**src/rtl/game_sequencer_pkg.sv**
```systemverilog
// Shared encodings and defaults for the game sequencer.
package game_pkg;

   localparam int WIN_SCORE_DEF     = 15;
   localparam int HOLD_FRAMES_DEF   = 90;
   localparam int VALID_TIMEOUT_DEF = 16;

   typedef enum logic [2:0] {
      ST_IDLE       = 3'd0,
      ST_RUN        = 3'd1,
      ST_WAIT_VALID = 3'd2,
      ST_POINT_HOLD = 3'd3,
      ST_PAUSED     = 3'd4,
      ST_MATCH_OVER = 3'd5
   } state_t;

   typedef enum logic [1:0] {
      WIN_NONE = 2'd0,
      WIN_P1   = 2'd1,
      WIN_P2   = 2'd2
   } winner_t;

   // Score increment that sticks at the 4-bit ceiling.
   function automatic logic [3:0] sat_inc(input logic [3:0] v);
      return (v == 4'hF) ? v : v + 4'd1;
   endfunction

endpackage

```
**src/rtl/game_sequencer_if.sv**
```systemverilog
// Physics-engine step handshake: sequencer requests a step, engine answers once.
interface game_sequencer_if;
   logic       phys_en;
   logic       phys_valid;
   logic       phys_game_over;
   logic [1:0] phys_winner;

   modport master (output phys_en, input phys_valid, phys_game_over, phys_winner);
   modport slave  (input phys_en, output phys_valid, phys_game_over, phys_winner);
endinterface

```
**src/rtl/game_sequencer_edge_detect.sv**
```systemverilog
// Rising-edge detector for a debounced level; a held level yields one event.
module edge_detect (
   input  logic clk,
   input  logic rst,
   input  logic i_level,
   output logic o_rise
);
   logic r_level;

   // Keep one cycle of history of the level.
   always_ff @(posedge clk) begin
      if (rst) r_level <= 1'b0;
      else     r_level <= i_level;
   end

   assign o_rise = i_level & ~r_level;
endmodule

```
**src/rtl/game_sequencer.sv**
```systemverilog
// Match/point sequencer wrapped around an external physics engine.
//
//  state       | meaning
//  IDLE        | waiting for a start edge
//  RUN         | live play, one physics step per frame tick
//  WAIT_VALID  | physics step outstanding, timeout running
//  POINT_HOLD  | freeze after a point, counting frame ticks
//  PAUSED      | play suspended until the next pause edge
//  MATCH_OVER  | winner latched until a start edge
module game_sequencer
   import game_pkg::*;
#(
   parameter int WIN_SCORE     = WIN_SCORE_DEF,
   parameter int HOLD_FRAMES   = HOLD_FRAMES_DEF,
   parameter int VALID_TIMEOUT = VALID_TIMEOUT_DEF
) (
   input  logic             clk,
   input  logic             rst,
   input  logic             i_frame_tick,
   input  logic             i_start_btn,
   input  logic             i_pause_btn,
   game_sequencer_if.master phys,
   output logic             o_ops_en,
   output logic [3:0]       o_score_p1,
   output logic [3:0]       o_score_p2,
   output logic             o_match_over,
   output logic [1:0]       o_match_winner,
   output logic             o_paused,
   output logic             o_sync_fault,
   output logic [2:0]       o_state
);
   localparam logic [3:0] L_WIN  = 4'(WIN_SCORE);
   localparam logic [7:0] L_HOLD = 8'(HOLD_FRAMES);
   localparam logic [7:0] L_TMO  = 8'(VALID_TIMEOUT);

   state_t     r_state;
   logic       r_phys_en;
   logic [3:0] r_score_p1;
   logic [3:0] r_score_p2;
   winner_t    r_match_winner;
   logic       r_sync_fault;
   logic [7:0] r_valid_cnt;
   logic [7:0] r_hold_cnt;

   logic       w_start_rise;
   logic       w_pause_rise;
   logic [3:0] w_p1_inc;
   logic [3:0] w_p2_inc;

   edge_detect u_start_edge (.clk(clk), .rst(rst), .i_level(i_start_btn), .o_rise(w_start_rise));
   edge_detect u_pause_edge (.clk(clk), .rst(rst), .i_level(i_pause_btn), .o_rise(w_pause_rise));

   assign w_p1_inc = sat_inc(r_score_p1);
   assign w_p2_inc = sat_inc(r_score_p2);

   // Sequencing FSM with its timeout and hold down-counters.
   always_ff @(posedge clk) begin
      if (rst) begin
         r_state        <= ST_IDLE;
         r_phys_en      <= 1'b0;
         r_score_p1     <= 4'd0;
         r_score_p2     <= 4'd0;
         r_match_winner <= WIN_NONE;
         r_sync_fault   <= 1'b0;
         r_valid_cnt    <= 8'd0;
         r_hold_cnt     <= 8'd0;
      end else begin
         r_phys_en <= 1'b0;
         // A completion with no request outstanding is a sync error, except in
         // IDLE where it is the leftover of a request abandoned by reset.
         if (phys.phys_valid && r_state != ST_IDLE && r_state != ST_WAIT_VALID)
            r_sync_fault <= 1'b1;
         case (r_state)
            ST_IDLE: begin
               if (w_start_rise) begin
                  r_score_p1     <= 4'd0;
                  r_score_p2     <= 4'd0;
                  r_match_winner <= WIN_NONE;
                  r_state        <= ST_RUN;
               end
            end
            ST_RUN: begin
               if (i_frame_tick) begin
                  r_phys_en   <= 1'b1;
                  r_valid_cnt <= L_TMO;
                  r_state     <= ST_WAIT_VALID;
               end else if (w_pause_rise) begin
                  r_state <= ST_PAUSED;
               end
            end
            ST_WAIT_VALID: begin
               if (phys.phys_valid) begin
                  if (!phys.phys_game_over) begin
                     r_state <= ST_RUN;
                  end else if (phys.phys_winner == WIN_P1) begin
                     r_score_p1 <= w_p1_inc;
                     if (w_p1_inc == L_WIN) begin
                        r_match_winner <= WIN_P1;
                        r_state        <= ST_MATCH_OVER;
                     end else begin
                        r_hold_cnt <= L_HOLD;
                        r_state    <= ST_POINT_HOLD;
                     end
                  end else if (phys.phys_winner == WIN_P2) begin
                     r_score_p2 <= w_p2_inc;
                     if (w_p2_inc == L_WIN) begin
                        r_match_winner <= WIN_P2;
                        r_state        <= ST_MATCH_OVER;
                     end else begin
                        r_hold_cnt <= L_HOLD;
                        r_state    <= ST_POINT_HOLD;
                     end
                  end else begin
                     r_sync_fault <= 1'b1;
                     r_state      <= ST_RUN;
                  end
               end else begin
                  // Frame overrun: the step is still pending, so no new request.
                  if (i_frame_tick) r_sync_fault <= 1'b1;
                  if (r_valid_cnt <= 8'd1) begin
                     r_sync_fault <= 1'b1;
                     r_state      <= ST_RUN;
                  end else begin
                     r_valid_cnt <= r_valid_cnt - 8'd1;
                  end
               end
            end
            ST_POINT_HOLD: begin
               if (i_frame_tick) begin
                  if (r_hold_cnt <= 8'd1) begin
                     // Final hold step doubles as the re-serve request.
                     r_phys_en   <= 1'b1;
                     r_valid_cnt <= L_TMO;
                     r_state     <= ST_WAIT_VALID;
                  end else begin
                     r_hold_cnt <= r_hold_cnt - 8'd1;
                  end
               end
            end
            ST_PAUSED: begin
               if (w_pause_rise) r_state <= ST_RUN;
            end
            ST_MATCH_OVER: begin
               if (w_start_rise) begin
                  r_score_p1     <= 4'd0;
                  r_score_p2     <= 4'd0;
                  r_match_winner <= WIN_NONE;
                  r_phys_en      <= 1'b1;
                  r_valid_cnt    <= L_TMO;
                  r_state        <= ST_WAIT_VALID;
               end
            end
            default: r_state <= ST_IDLE;
         endcase
      end
   end

   assign phys.phys_en   = r_phys_en;
   assign o_ops_en       = (r_state == ST_RUN) || (r_state == ST_WAIT_VALID);
   assign o_paused       = (r_state == ST_PAUSED);
   assign o_match_over   = (r_state == ST_MATCH_OVER);
   assign o_score_p1     = r_score_p1;
   assign o_score_p2     = r_score_p2;
   assign o_match_winner = r_match_winner;
   assign o_sync_fault   = r_sync_fault;
   assign o_state        = r_state;
endmodule

```
**src/flat_wrapper.sv**
```systemverilog
// flat-port wrapper written by rule: the top's interface ports become plain ports
module game_sequencer_flat import game_pkg::*;
#(
   parameter int WIN_SCORE     = WIN_SCORE_DEF,
   parameter int HOLD_FRAMES   = HOLD_FRAMES_DEF,
   parameter int VALID_TIMEOUT = VALID_TIMEOUT_DEF
)
  (clk, rst, i_frame_tick, i_start_btn, i_pause_btn, o_ops_en, o_score_p1, o_score_p2, o_match_over, o_match_winner, o_paused, o_sync_fault, o_state, phys_phys_en, phys_phys_valid, phys_phys_game_over, phys_phys_winner);
  game_sequencer_if phys_i ();
  input  logic clk;
  input  logic rst;
  input  logic i_frame_tick;
  input  logic i_start_btn;
  input  logic i_pause_btn;
  output logic o_ops_en;
  output logic [3:0] o_score_p1;
  output logic [3:0] o_score_p2;
  output logic o_match_over;
  output logic [1:0] o_match_winner;
  output logic o_paused;
  output logic o_sync_fault;
  output logic [2:0] o_state;
  output wire logic [$bits(phys_i.phys_en)-1:0] phys_phys_en;
  input wire logic [$bits(phys_i.phys_valid)-1:0] phys_phys_valid;
  input wire logic [$bits(phys_i.phys_game_over)-1:0] phys_phys_game_over;
  input wire logic [$bits(phys_i.phys_winner)-1:0] phys_phys_winner;
  assign phys_phys_en = phys_i.phys_en;
  assign phys_i.phys_valid = phys_phys_valid;
  assign phys_i.phys_game_over = phys_phys_game_over;
  assign phys_i.phys_winner = phys_phys_winner;
  game_sequencer #(.WIN_SCORE(WIN_SCORE), .HOLD_FRAMES(HOLD_FRAMES), .VALID_TIMEOUT(VALID_TIMEOUT)) u_core (.clk(clk), .rst(rst), .i_frame_tick(i_frame_tick), .i_start_btn(i_start_btn), .i_pause_btn(i_pause_btn), .phys(phys_i), .o_ops_en(o_ops_en), .o_score_p1(o_score_p1), .o_score_p2(o_score_p2), .o_match_over(o_match_over), .o_match_winner(o_match_winner), .o_paused(o_paused), .o_sync_fault(o_sync_fault), .o_state(o_state));
endmodule
```
**config.mk**
```make
export PLATFORM = asap7
export DESIGN_NAME = game_sequencer_flat
export DESIGN_NICKNAME = d
export VERILOG_FILES = /design/src/rtl/game_sequencer_pkg.sv /design/src/rtl/game_sequencer_if.sv /design/src/rtl/game_sequencer_edge_detect.sv /design/src/rtl/game_sequencer.sv /design/src/flat_wrapper.sv
export SDC_FILE = /design/constraint.sdc
export NUM_CORES = 1
export LEC_CHECK = 0
export ABC_AREA = 1
export BUFFER_PORTS_ARGS = -buffer_cell BUFx4_ASAP7_75t_R
export CORE_MARGIN = 1.2
export CORE_UTILIZATION = 56
export CORNER = WC
export CTS_BUF_LIST = BUFx8_ASAP7_75t_R
export DETAILED_ROUTE_END_ITERATION = 12
export PLACE_DENSITY = 0.77
export SLEW_MARGIN = 20
export SYNTH_ARGS = -nofsm -noshare
export SYNTH_HDL_FRONTEND = slang
export SYNTH_HIERARCHICAL = 1
export SYNTH_MINIMUM_KEEP_SIZE = 0
export SYNTH_SLANG_ARGS = --single-unit
```
**constraint.sdc**
```tcl
# times in ps, capacitances in fF
create_clock -name clk -period 1015 [get_ports clk]
set_input_delay 203 -clock clk [delete_from_list [all_inputs] [get_ports clk]]
set_output_delay 203 -clock clk [all_outputs]
set_load 3 [all_outputs]
```
==> run metrics, run 1 <==
Worst Path Max Fanout 19; die width 10.81 µm; antenna viol nets, final 0; Final Critical Period about 670 ps; 1st-iter DRT viols 39; routed len/inst 1.569 µm; Clock power frac 18.8%; final worst path period share between 60% and 70%; WL M4 approximately 32 µm; Logic pwr share 49.9%; post-route cell area 43.74 µm²; Pwr Total between 100 and 150 µW; post-synthesis async set-or-reset flop share 0%; Worst setup SP type register; Mean Syn Cell Area 0.1203 µm²; register area share after synthesis approximately 24%; M3 WL 322 µm; row count 30; max-slew violations 0; relative slew slack 33.33%; Setup WS post-layout about 350 ps; final RePlAce weighted congestion 0.5480; CTS Buf Count 5; pin count of the biggest net entering global routing 30; clock-pin slew on the worst setup and hold paths 22 ps; leakage 554.8 nW; CTS root buffer BUFx8; core area slightly below 70 µm²; Post-synth top cells NAND2x1, INVx1, AOI21x1; post-CTS sizing 0; maximum vdd drop 1.119 mV; global-route wire length before repair roughly 1.1 mm; pre-CTS setup slack 406.5 ps; dominant cell by count in the synthesized netlist NAND2x1; Ys Warns 35; H-tree Lvls 2; worst slew pin tran 213.3 ps; vias in the first global route 2569; R2R Path Start u_core/o_state[0]$_SDFFE_PP0P_; max-capacitance violation count 0; Post-Syn Area slightly below 40 µm²; final WL 648 µm; Worst-Skew Late Latency roughly 67 ps; M2 wire length around 270 µm; Flop pwr share 31.2%; clock buffer depth 2; clk sinks 33; TritonCTS clock tree done; clk_skew 2.870 ps; status finished clean; Post-CTS Repair Setup Buffers 0; Fin Setup TNS 0 ps; Die Height 10.81 µm; CP max stage delay ~160 ps; R2R Setup Slk about 430 ps; Port Buffer Count 26; total track usage 7.284%; placed instance area 42.70 µm²; WHS 98.47 ps; I/O pin total 27; Final Hold Fails 0; post-synthesis instance total between 300 and 400; antenna cells 0; Critical Path AT 467 ps; Yosys top cell area share 24.31%; Crit. End Element primary output; crit-path cells NOR2x2, INVx6, NAND2x1, BUFx4; DR DRC count 0; initial core utilization 58.77%; Worst Setup SP u_core/o_state[1]$_SDFFE_PP0P_; Fmax 1493 MHz; HP Start u_core/o_match_winner[1]$_SDFFE_PP0P_; unrepaired setup endpoints after global routing false; Detailed Routing Iterations Pass 1 2; NetSw 58.15 µW; internal power 72.80 µW; Power Density 3007 nW/µm²; DP HPWL around 500 µm; vias per cell about 6.4; sw frac approximately 44%; share of cells above drive strength 1 roughly 23%; Cell variety after synth 32; hold_buf cts 0; synth top area cells DFFHQNx1, NAND2x1, AOI21x1, OAI21x1, NAND3x1; Crit Path Category register to primary output; global route overflow 0; worst hold path type register to register; Layout Nets between 300 and 400; final setup fails 0; dominant synthesized flop cell DFFHQNx1; vias 2631; CP max stage cell DFFHQNx1; #FFs+latches synth 33; die area 116.8 µm²; Area Overhead vs Synth 10.50%; Synth area leader DFFHQNx1; Layout fillers around 370; WP data required 812 ps; Mapped Nets 338
==> metal layers <==
layer	vias up	GRT usage, %	part of all wire (%)
M1	1100	-	-
M2	1431	16.53	42
M3	80	14.59	50
M4	20	1.630	4.9
M5	0	2.499	3.7
M6	0	0	0
M7	-	0	0
==> power by group through the flow <==
stage / clock network (mW) / registers (mW) / logic [mW]
after floorplan: 0 / 0.0400 / 0.0599
after global placement: 0 / 0.0421 / 0.0655
after detailed placement: 0 / 0.0421 / 0.0658
after CTS: 0.0252 / 0.0411 / 0.0660
after global routing: 0.0260 / 0.0414 / 0.0692
final: 0.0248 / 0.0411 / 0.0657
==> cell families after synthesis <==
family                    synth area share [%]
DFF                                      24.31
xor gates and xnor gates                 1.215
and+or+nand+nor                          35.65
AOI/OAI and AO/OA                        28.73
buffers and inverters                    10.09
==> state kept, by name (all words and copies together) (netlist names) <==
| register | cells |
|---|---|
| u_core/r_hold_cnt | 8 |
| u_core/r_valid_cnt | 8 |
| u_core/o_score_p1 | 4 |
| u_core/o_score_p2 | 4 |
| u_core/o_state | 3 |
| u_core/o_match_winner | 2 |
| u_core/o_sync_fault | 1 |
| u_core/phys.phys_en | 1 |
| u_core/u_pause_edge/r_level | 1 |
| u_core/u_start_edge/r_level | 1 |
==> final cells by class <==
cell class	count	area [µm²]	area share, %
Clock buffer	5	0.8748	2.000
Sequential cell	33	9.623	22.00
Multi-Input combinational cell	231	25.97	59.37
Tap cell	60	1.750	4.000
Timing Repair Buffer	26	2.654	6.067
Inverter	55	2.712	6.200
Clock inverter	3	0.1604	0.3667
==> per-stage QoR <==
step,std cells,utilization [%]
final,413,64.94
after global routing,413,64.94
after CTS,413,64.94
after detailed placement,405,63.40
after global placement,405,63.40
after floorplan,329,-
==> cells in the final DEF, fill, tap and decap left out, types with 2 or more instances in the layout <==
cell type and n:
INVx5 3, OA211x2 2, NOR2x1 23, DFFHQNx1 33, NAND3x1 13, NOR3x1 5, INVx2 6, AND2x2 9
NOR2x2 5, NAND3x2 3, AND2x4 3, AOI21x1 39, AO21x1 10, AND3x1 5, OR3x1 2, OA22x2 2
BUFx8 5, BUFx4 26, OAI21x1 35, OA21x2 8, INVx1 48, NAND2x1 55, XOR2x2 2, NAND2x2 4
==> critical path: cells and delay by family, from the launching register on <==
| kind | cells | cell delay [ps] |
|---|---|---|
| simple gates | 2 | 142 |
| buf+inv | 2 | 93 |
| flops | 1 | 161 |
==> final timing paths <==
kind	endpoint	depth (start not counted)
worst max-delay path	o_ops_en	4
worst min-delay path	u_core/o_match_winner[1]$_SDFFE_PP0P_	3
worst max register to register	u_core/r_hold_cnt[7]$_SDFFE_PP0P_	7
worst min register to register	u_core/o_match_winner[1]$_SDFFE_PP0P_	3
Power figures use the tool's default switching activity.
==> run 2: changes to the inputs <==
==> constraint.sdc (replaced) <==
# times in ps, capacitances in fF
create_clock -name clk -period 695 [get_ports clk]
set_input_delay 139 -clock clk [delete_from_list [all_inputs] [get_ports clk]]
set_output_delay 139 -clock clk [all_outputs]
set_load 3 [all_outputs]
==> run 2 against run 1 <==
Compared with the run above: worst hold slack lost 0.42 ps; utilization increased by 0.48 points; count of clock-buffer cells in the layout up 2; via count decreased by 0.49%; critical path depth did not move; critical endpoint unchanged; largest cell class unchanged.
==> run metrics, run 2 (same netlist as run 1, synthesis figures left out) <==
final worst path period share 82.85%; Logic pwr share 48.2% (-1.7 points); routed len/inst 1.589 µm (+1.3%); relative slew slack 37.18% (+3.8 points); Worst setup SP type register; post-CTS sizing 0 (unchanged); Final Critical Period 575.8 ps; WP data required 556 ps (-256 ps); R2R Path Start u_core/o_state[0]$_SDFFE_PP0P_; Crit. End Element primary output; hold_buf cts 0 (unchanged); NetSw 84.24 µW (+45%); clock-pin slew on the worst setup and hold paths 21 ps (about the same); initial core utilization 58.77% (unchanged); leakage 562.5 nW (+1.4%); HP Start u_core/o_match_winner[0]$_SDFFE_PP0P_; commonest cells after routing, fill and taps aside NAND2x1, INVx1, AOI21x1, OAI21x1, DFFHQNx1; internal power 113.3 µW (+56%); global-route wire length before repair 1.134 mm (+3.7%); final setup fails 0 (unchanged); status finished clean; clk sinks 33 (unchanged); total track usage 7.499% (+0.22 points); vias per cell 6.324 (-0.73%); global route overflow 0 (unchanged); Worst Hold Path EP u_core/o_match_winner[0]$_SDFFE_PP0P_; I/O pin total 27 (unchanged); unrepaired setup endpoints after global routing false; Detailed Routing Iterations Pass 1 2 (unchanged); Layout Nets 362 (+0.28%); Reg2Reg Depth 7 (unchanged); Power Density 4497 nW/µm² (+50%); max-capacitance violation count 0 (unchanged); Final Hold Fails 0 (unchanged); die area 116.8 µm² (unchanged); worst reg2reg path endpoint u_core/r_hold_cnt[1]$_SDFFE_PP0P_; Die Height 10.81 µm (unchanged); cell count of the worst hold path 3 (unchanged); R2R Setup Slk 144 ps (-288 ps); row count 30 (unchanged); Area Overhead vs Synth 11.31%; die width 10.81 µm (unchanged); max-slew violations 0 (unchanged); CTS root buffer BUFx8; Fin Setup TNS 0 ps (unchanged); clock buffer depth 2 (unchanged); antenna cells 0 (unchanged); Final Util 65.41% (+0.48 points); top flop regs u_core/r_hold_cnt: 8 flops, u_core/r_valid_cnt: 8 flops; Worst Path Max Fanout 12 (-7); Worst-Skew Late Latency 67 ps (about the same); Flop pwr share 30.3% (-0.9 points); Post-CTS Repair Setup Buffers 0 (unchanged); sw frac 42.52% (-1.7 points); Layout fillers 374 (+1.9%); DR DRC count 0 (unchanged); TritonCTS clock tree done; Critical Path AT 437 ps (-30 ps); final RePlAce weighted congestion 0.5718 (+4.3%); share of cells above drive strength 1 23.73% (+0.50 points); worst hold path type register to register; worst slew pin tran 201.0 ps (-12.32 ps); Port Buffer Count 26 (unchanged); vias in the first global route 2621 (+2.0%); pin count of the biggest net entering global routing 30 (unchanged); H-tree Lvls 2 (unchanged); Clock power frac 21.5% (+2.7 points); Crit Path Category register to primary output; maximum vdd drop 1.534 mV (+37%); clk_skew 2.901 ps (+0.03175 ps); DP HPWL 508.7 µm (+1.6%); vias 2618 (-0.49%); CTS Buf Count 5 (unchanged); most common cell after layout, fill and taps aside NAND2x1; Fmax 1737 MHz; core area 67.36 µm² (unchanged); 1st-iter DRT viols 47 (+21%); final WL 658 µm (+1.5%); antenna viol nets, final 0 (unchanged)
## run 2: cell count changes in the layout (fill, tap and decap cells not counted), sizes merged
cell,before,now
BUF,31,34
INV,58,56
## run 2: power groups by stage
stage          registers, mW  clock network, mW  logic (mW)
5_1_grt               0.0605             0.0442       0.101
3_5_place_dp          0.0616                  0      0.0959
2_1_floorplan         0.0584                  0      0.0873
4_1_cts               0.0600             0.0432      0.0963
3_3_place_gp          0.0615                  0      0.0955
6_report              0.0600             0.0426      0.0955
## run 2: cell type report
type                            count  area, µm²  share of cell area [%]
Tap cell                           60      1.750                   3.971
Multi-Input combinational cell    231      25.97                   58.93
Clock buffer                        7      1.225                   2.780
Sequential cell                    33      9.623                   21.84
Timing Repair Buffer               27      2.726                   6.188
Inverter                           55      2.712                   6.155
Clock inverter                      1    0.05832                  0.1324
## run 2: stage by stage
stage                     hold slack (ps)  area (µm²)  instances  setup slack [ps]  power [mW]
after floorplan                     94.71       39.58        329             265.4      0.1457
after global placement              97.32       42.78        406             155.8      0.1569
after detailed placement            98.38       42.78        406             148.6      0.1575
after CTS                           98.98       44.06        414             119.5      0.1995
after global routing                102.7       44.06        414             103.0      0.2056
final                               98.05       44.06        414             119.2      0.1981
## run 2: how the worst max path moves through the flow
stage / startpoint / to / slack (ps) / cells after the start
2_1_floorplan: u_core/o_state[2]$_SDFFE_PP0P_ / u_core/o_score_p2[1]$_SDFFE_PP0P_ / 265 / 8
3_3_place_gp: u_core/o_state[1]$_SDFFE_PP0P_ / u_core/r_valid_cnt[5]$_SDFFE_PP0P_ / 156 / 7
3_5_place_dp: u_core/o_state[1]$_SDFFE_PP0P_ / u_core/o_score_p2[1]$_SDFFE_PP0P_ / 149 / 6
4_1_cts: u_core/o_state[1]$_SDFFE_PP0P_ / o_ops_en / 119 / 4
5_1_grt: u_core/o_state[1]$_SDFFE_PP0P_ / o_ops_en / 103 / 4
6_report: u_core/o_state[1]$_SDFFE_PP0P_ / o_ops_en / 119 / 4
## run 2: worst max-delay path: stages (launching register included)
cell      delay (ps)
DFFHQNx1         161
NOR2x2            99
INVx6             40
NAND2x1           21
BUFx4             47
## run 2: routing by layer
metal  track usage [%]  wire length (µm)  up-vias
M1                   -                 -     1101
M2               16.79               274     1426
M3               15.36               328       73
M4               2.126                34       18
M5               1.948                21        0
M6                   0                 0        0
M7                   0                 0        -
==> run 3: changes to the inputs <==
==> constraint.sdc (replaced) <==
# times in ps, capacitances in fF
create_clock -name clk -period 560 [get_ports clk]
set_input_delay 112 -clock clk [delete_from_list [all_inputs] [get_ports clk]]
set_output_delay 112 -clock clk [all_outputs]
set_load 3 [all_outputs]
==> run 3 against run 2 <==
Compared with the run above: via count increased by 0.65%; design area increased by 0.26%; global-route usage is 0.19 points lower.
==> run metrics, run 3 (same netlist as run 1, synthesis figures left out) <==
WL M4 34 µm (unchanged); vias per cell 6.319 (about the same); Worst setup SP type register; Critical Path AT 429 ps (-8 ps); clock-pin slew on the worst setup and hold paths 21 ps (about the same); WP data required 448 ps (-108 ps); status finished clean; vias in the first global route 2550 (-2.7%); worst hold path type input port to register; I/O pin total 27 (unchanged); Final Hold Fails 0 (unchanged); 1st-iter DRT viols 29 (-38%); Fin Setup TNS 0 ps (unchanged); commonest cells after routing, fill and taps aside NAND2x1, INVx1, AOI21x1, OAI21x1, DFFHQNx1; final instance count without filler cells 417 (+0.72%); Layout fillers 382 (+2.1%); top flop regs u_core/r_hold_cnt: 8 flops, u_core/r_valid_cnt: 8 flops; most common cell after layout, fill and taps aside NAND2x1; Die Height 10.81 µm (unchanged); total track usage 7.309% (-0.19 points); final worst path period share 96.55%; share of cells above drive strength 1 24.37% (+0.64 points); Fmax around 1800 MHz; vias 2635 (+0.65%); antenna cells 0 (unchanged); Crit Path Category register to primary output; CTS root buffer BUFx8; initial core utilization 58.77% (unchanged); maximum vdd drop 1.950 mV (+27%); final RePlAce weighted congestion 0.5598 (-2.1%); relative slew slack 51.73% (+15 points); Port Buffer Count 26 (unchanged); clk_skew 2.821 ps (-0.08088 ps); global-route wire length before repair 1.116 mm (-1.6%); die area 116.8 µm² (unchanged); Worst Path Max Fanout 12 (unchanged); final WL 649 µm (-1.4%); hold_buf cts 0 (unchanged); final setup fails 0 (unchanged); Crit. End Element primary output; worst slew pin tran 154.5 ps (-46.56 ps); antenna viol nets, final 0 (unchanged); CTS Buf Count 5 (unchanged); DP HPWL 504.8 µm (-0.77%); Area Overhead vs Synth 11.60%; DR DRC count 0 (unchanged); Worst-Skew Late Latency 66 ps (about the same); Detailed Routing Iterations Pass 1 2 (unchanged); clk sinks 33 (unchanged); pin count of the biggest net entering global routing 30 (unchanged); H-tree Lvls 2 (unchanged); leakage 566.5 nW (+0.71%); core area 67.36 µm² (unchanged); global route overflow 0 (unchanged); die width 10.81 µm (unchanged); TritonCTS clock tree done; Final Critical Period 540.7 ps; M3 WL 324 µm (-1.2%); clock buffer depth 2 (unchanged); routed len/inst 1.556 µm (-2.1%); Layout Nets 366 (+1.1%); max-slew violations 0 (unchanged); M2 wire length 272 µm (-0.73%); max-capacitance violation count 0 (unchanged); row count 30 (unchanged); placed cell count 410 (+0.99%); Power Density 5477 nW/µm² (+22%); unrepaired setup endpoints after global routing false
[run 3: area by class of cell]
cell class | instances | area (µm²) | share of cell area (%)
Multi-Input combinational cell | 231 | 25.97 | 58.78
Sequential cell | 33 | 9.637 | 21.82
Timing Repair Buffer | 31 | 3.018 | 6.832
Inverter | 55 | 2.712 | 6.139
Tap cell | 60 | 1.750 | 3.960
Clock buffer | 6 | 1.050 | 2.376
Clock inverter | 1 | 0.04374 | 0.09901
[run 3: metal layers]
metal	part of all wire, %	track usage (%)
M7	0	0
M2	42	16.60
M4	5.2	2.020
M6	0	0
M5	2.6	1.727
M3	50	14.92
[run 3: critical path: stages, from the launching register on]
cell	delay, ps
DFFHQNx2	126
NAND2x2	57
NOR2x2	66
INVx6	41
NAND2x1	20
BUFx4	46
[run 3: report_power, final]
part	leakage, nW	switching (mW)	internal (mW)	total (mW)
logic	461	0.0779	0.0416	0.120
registers	85.6	0.00781	0.0664	0.0743
clock network	20.2	0.0191	0.0286	0.0478
total	566	0.105	0.137	0.242
[run 3: worst paths after layout]
kind / slack, ps / end / startpoint / cells after the start
min reg2reg: 97 / u_core/o_match_winner[0]$_SDFFE_PP0P_ / u_core/o_match_winner[0]$_SDFFE_PP0P_ / 3
max: 19 / o_ops_en / u_core/o_state[0]$_SDFFE_PP0P_ / 5
min: 83 / u_core/u_pause_edge/r_level$_SDFF_PP0_ / i_pause_btn / 3
max reg2reg: 63 / u_core/r_hold_cnt[7]$_SDFFE_PP0P_ / u_core/o_state[1]$_SDFFE_PP0P_ / 8
[run 3: what timing repair did]
action / in CTS / in global routing
endpoints found under the setup margin: 0 / 1
resized for setup: 0 / 1
hold endpoints to repair: 0 / 0
setup buffers: 0 / 0
[run 3: through the flow]
step	setup slack [ps]	util (%)	power [mW]	hold slack, ps	instance area (µm²)
CTS	9.364	65.56	0.2428	82.52	44.16
global placement	66.85	63.94	0.1952	97.24	43.07
detailed placement	59.40	63.94	0.1961	98.35	43.07
finish	19.33	65.58	0.2420	82.76	44.18
floorplan	130.4	-	0.1807	94.71	39.58
global route	6.802	65.58	0.2515	83.21	44.18
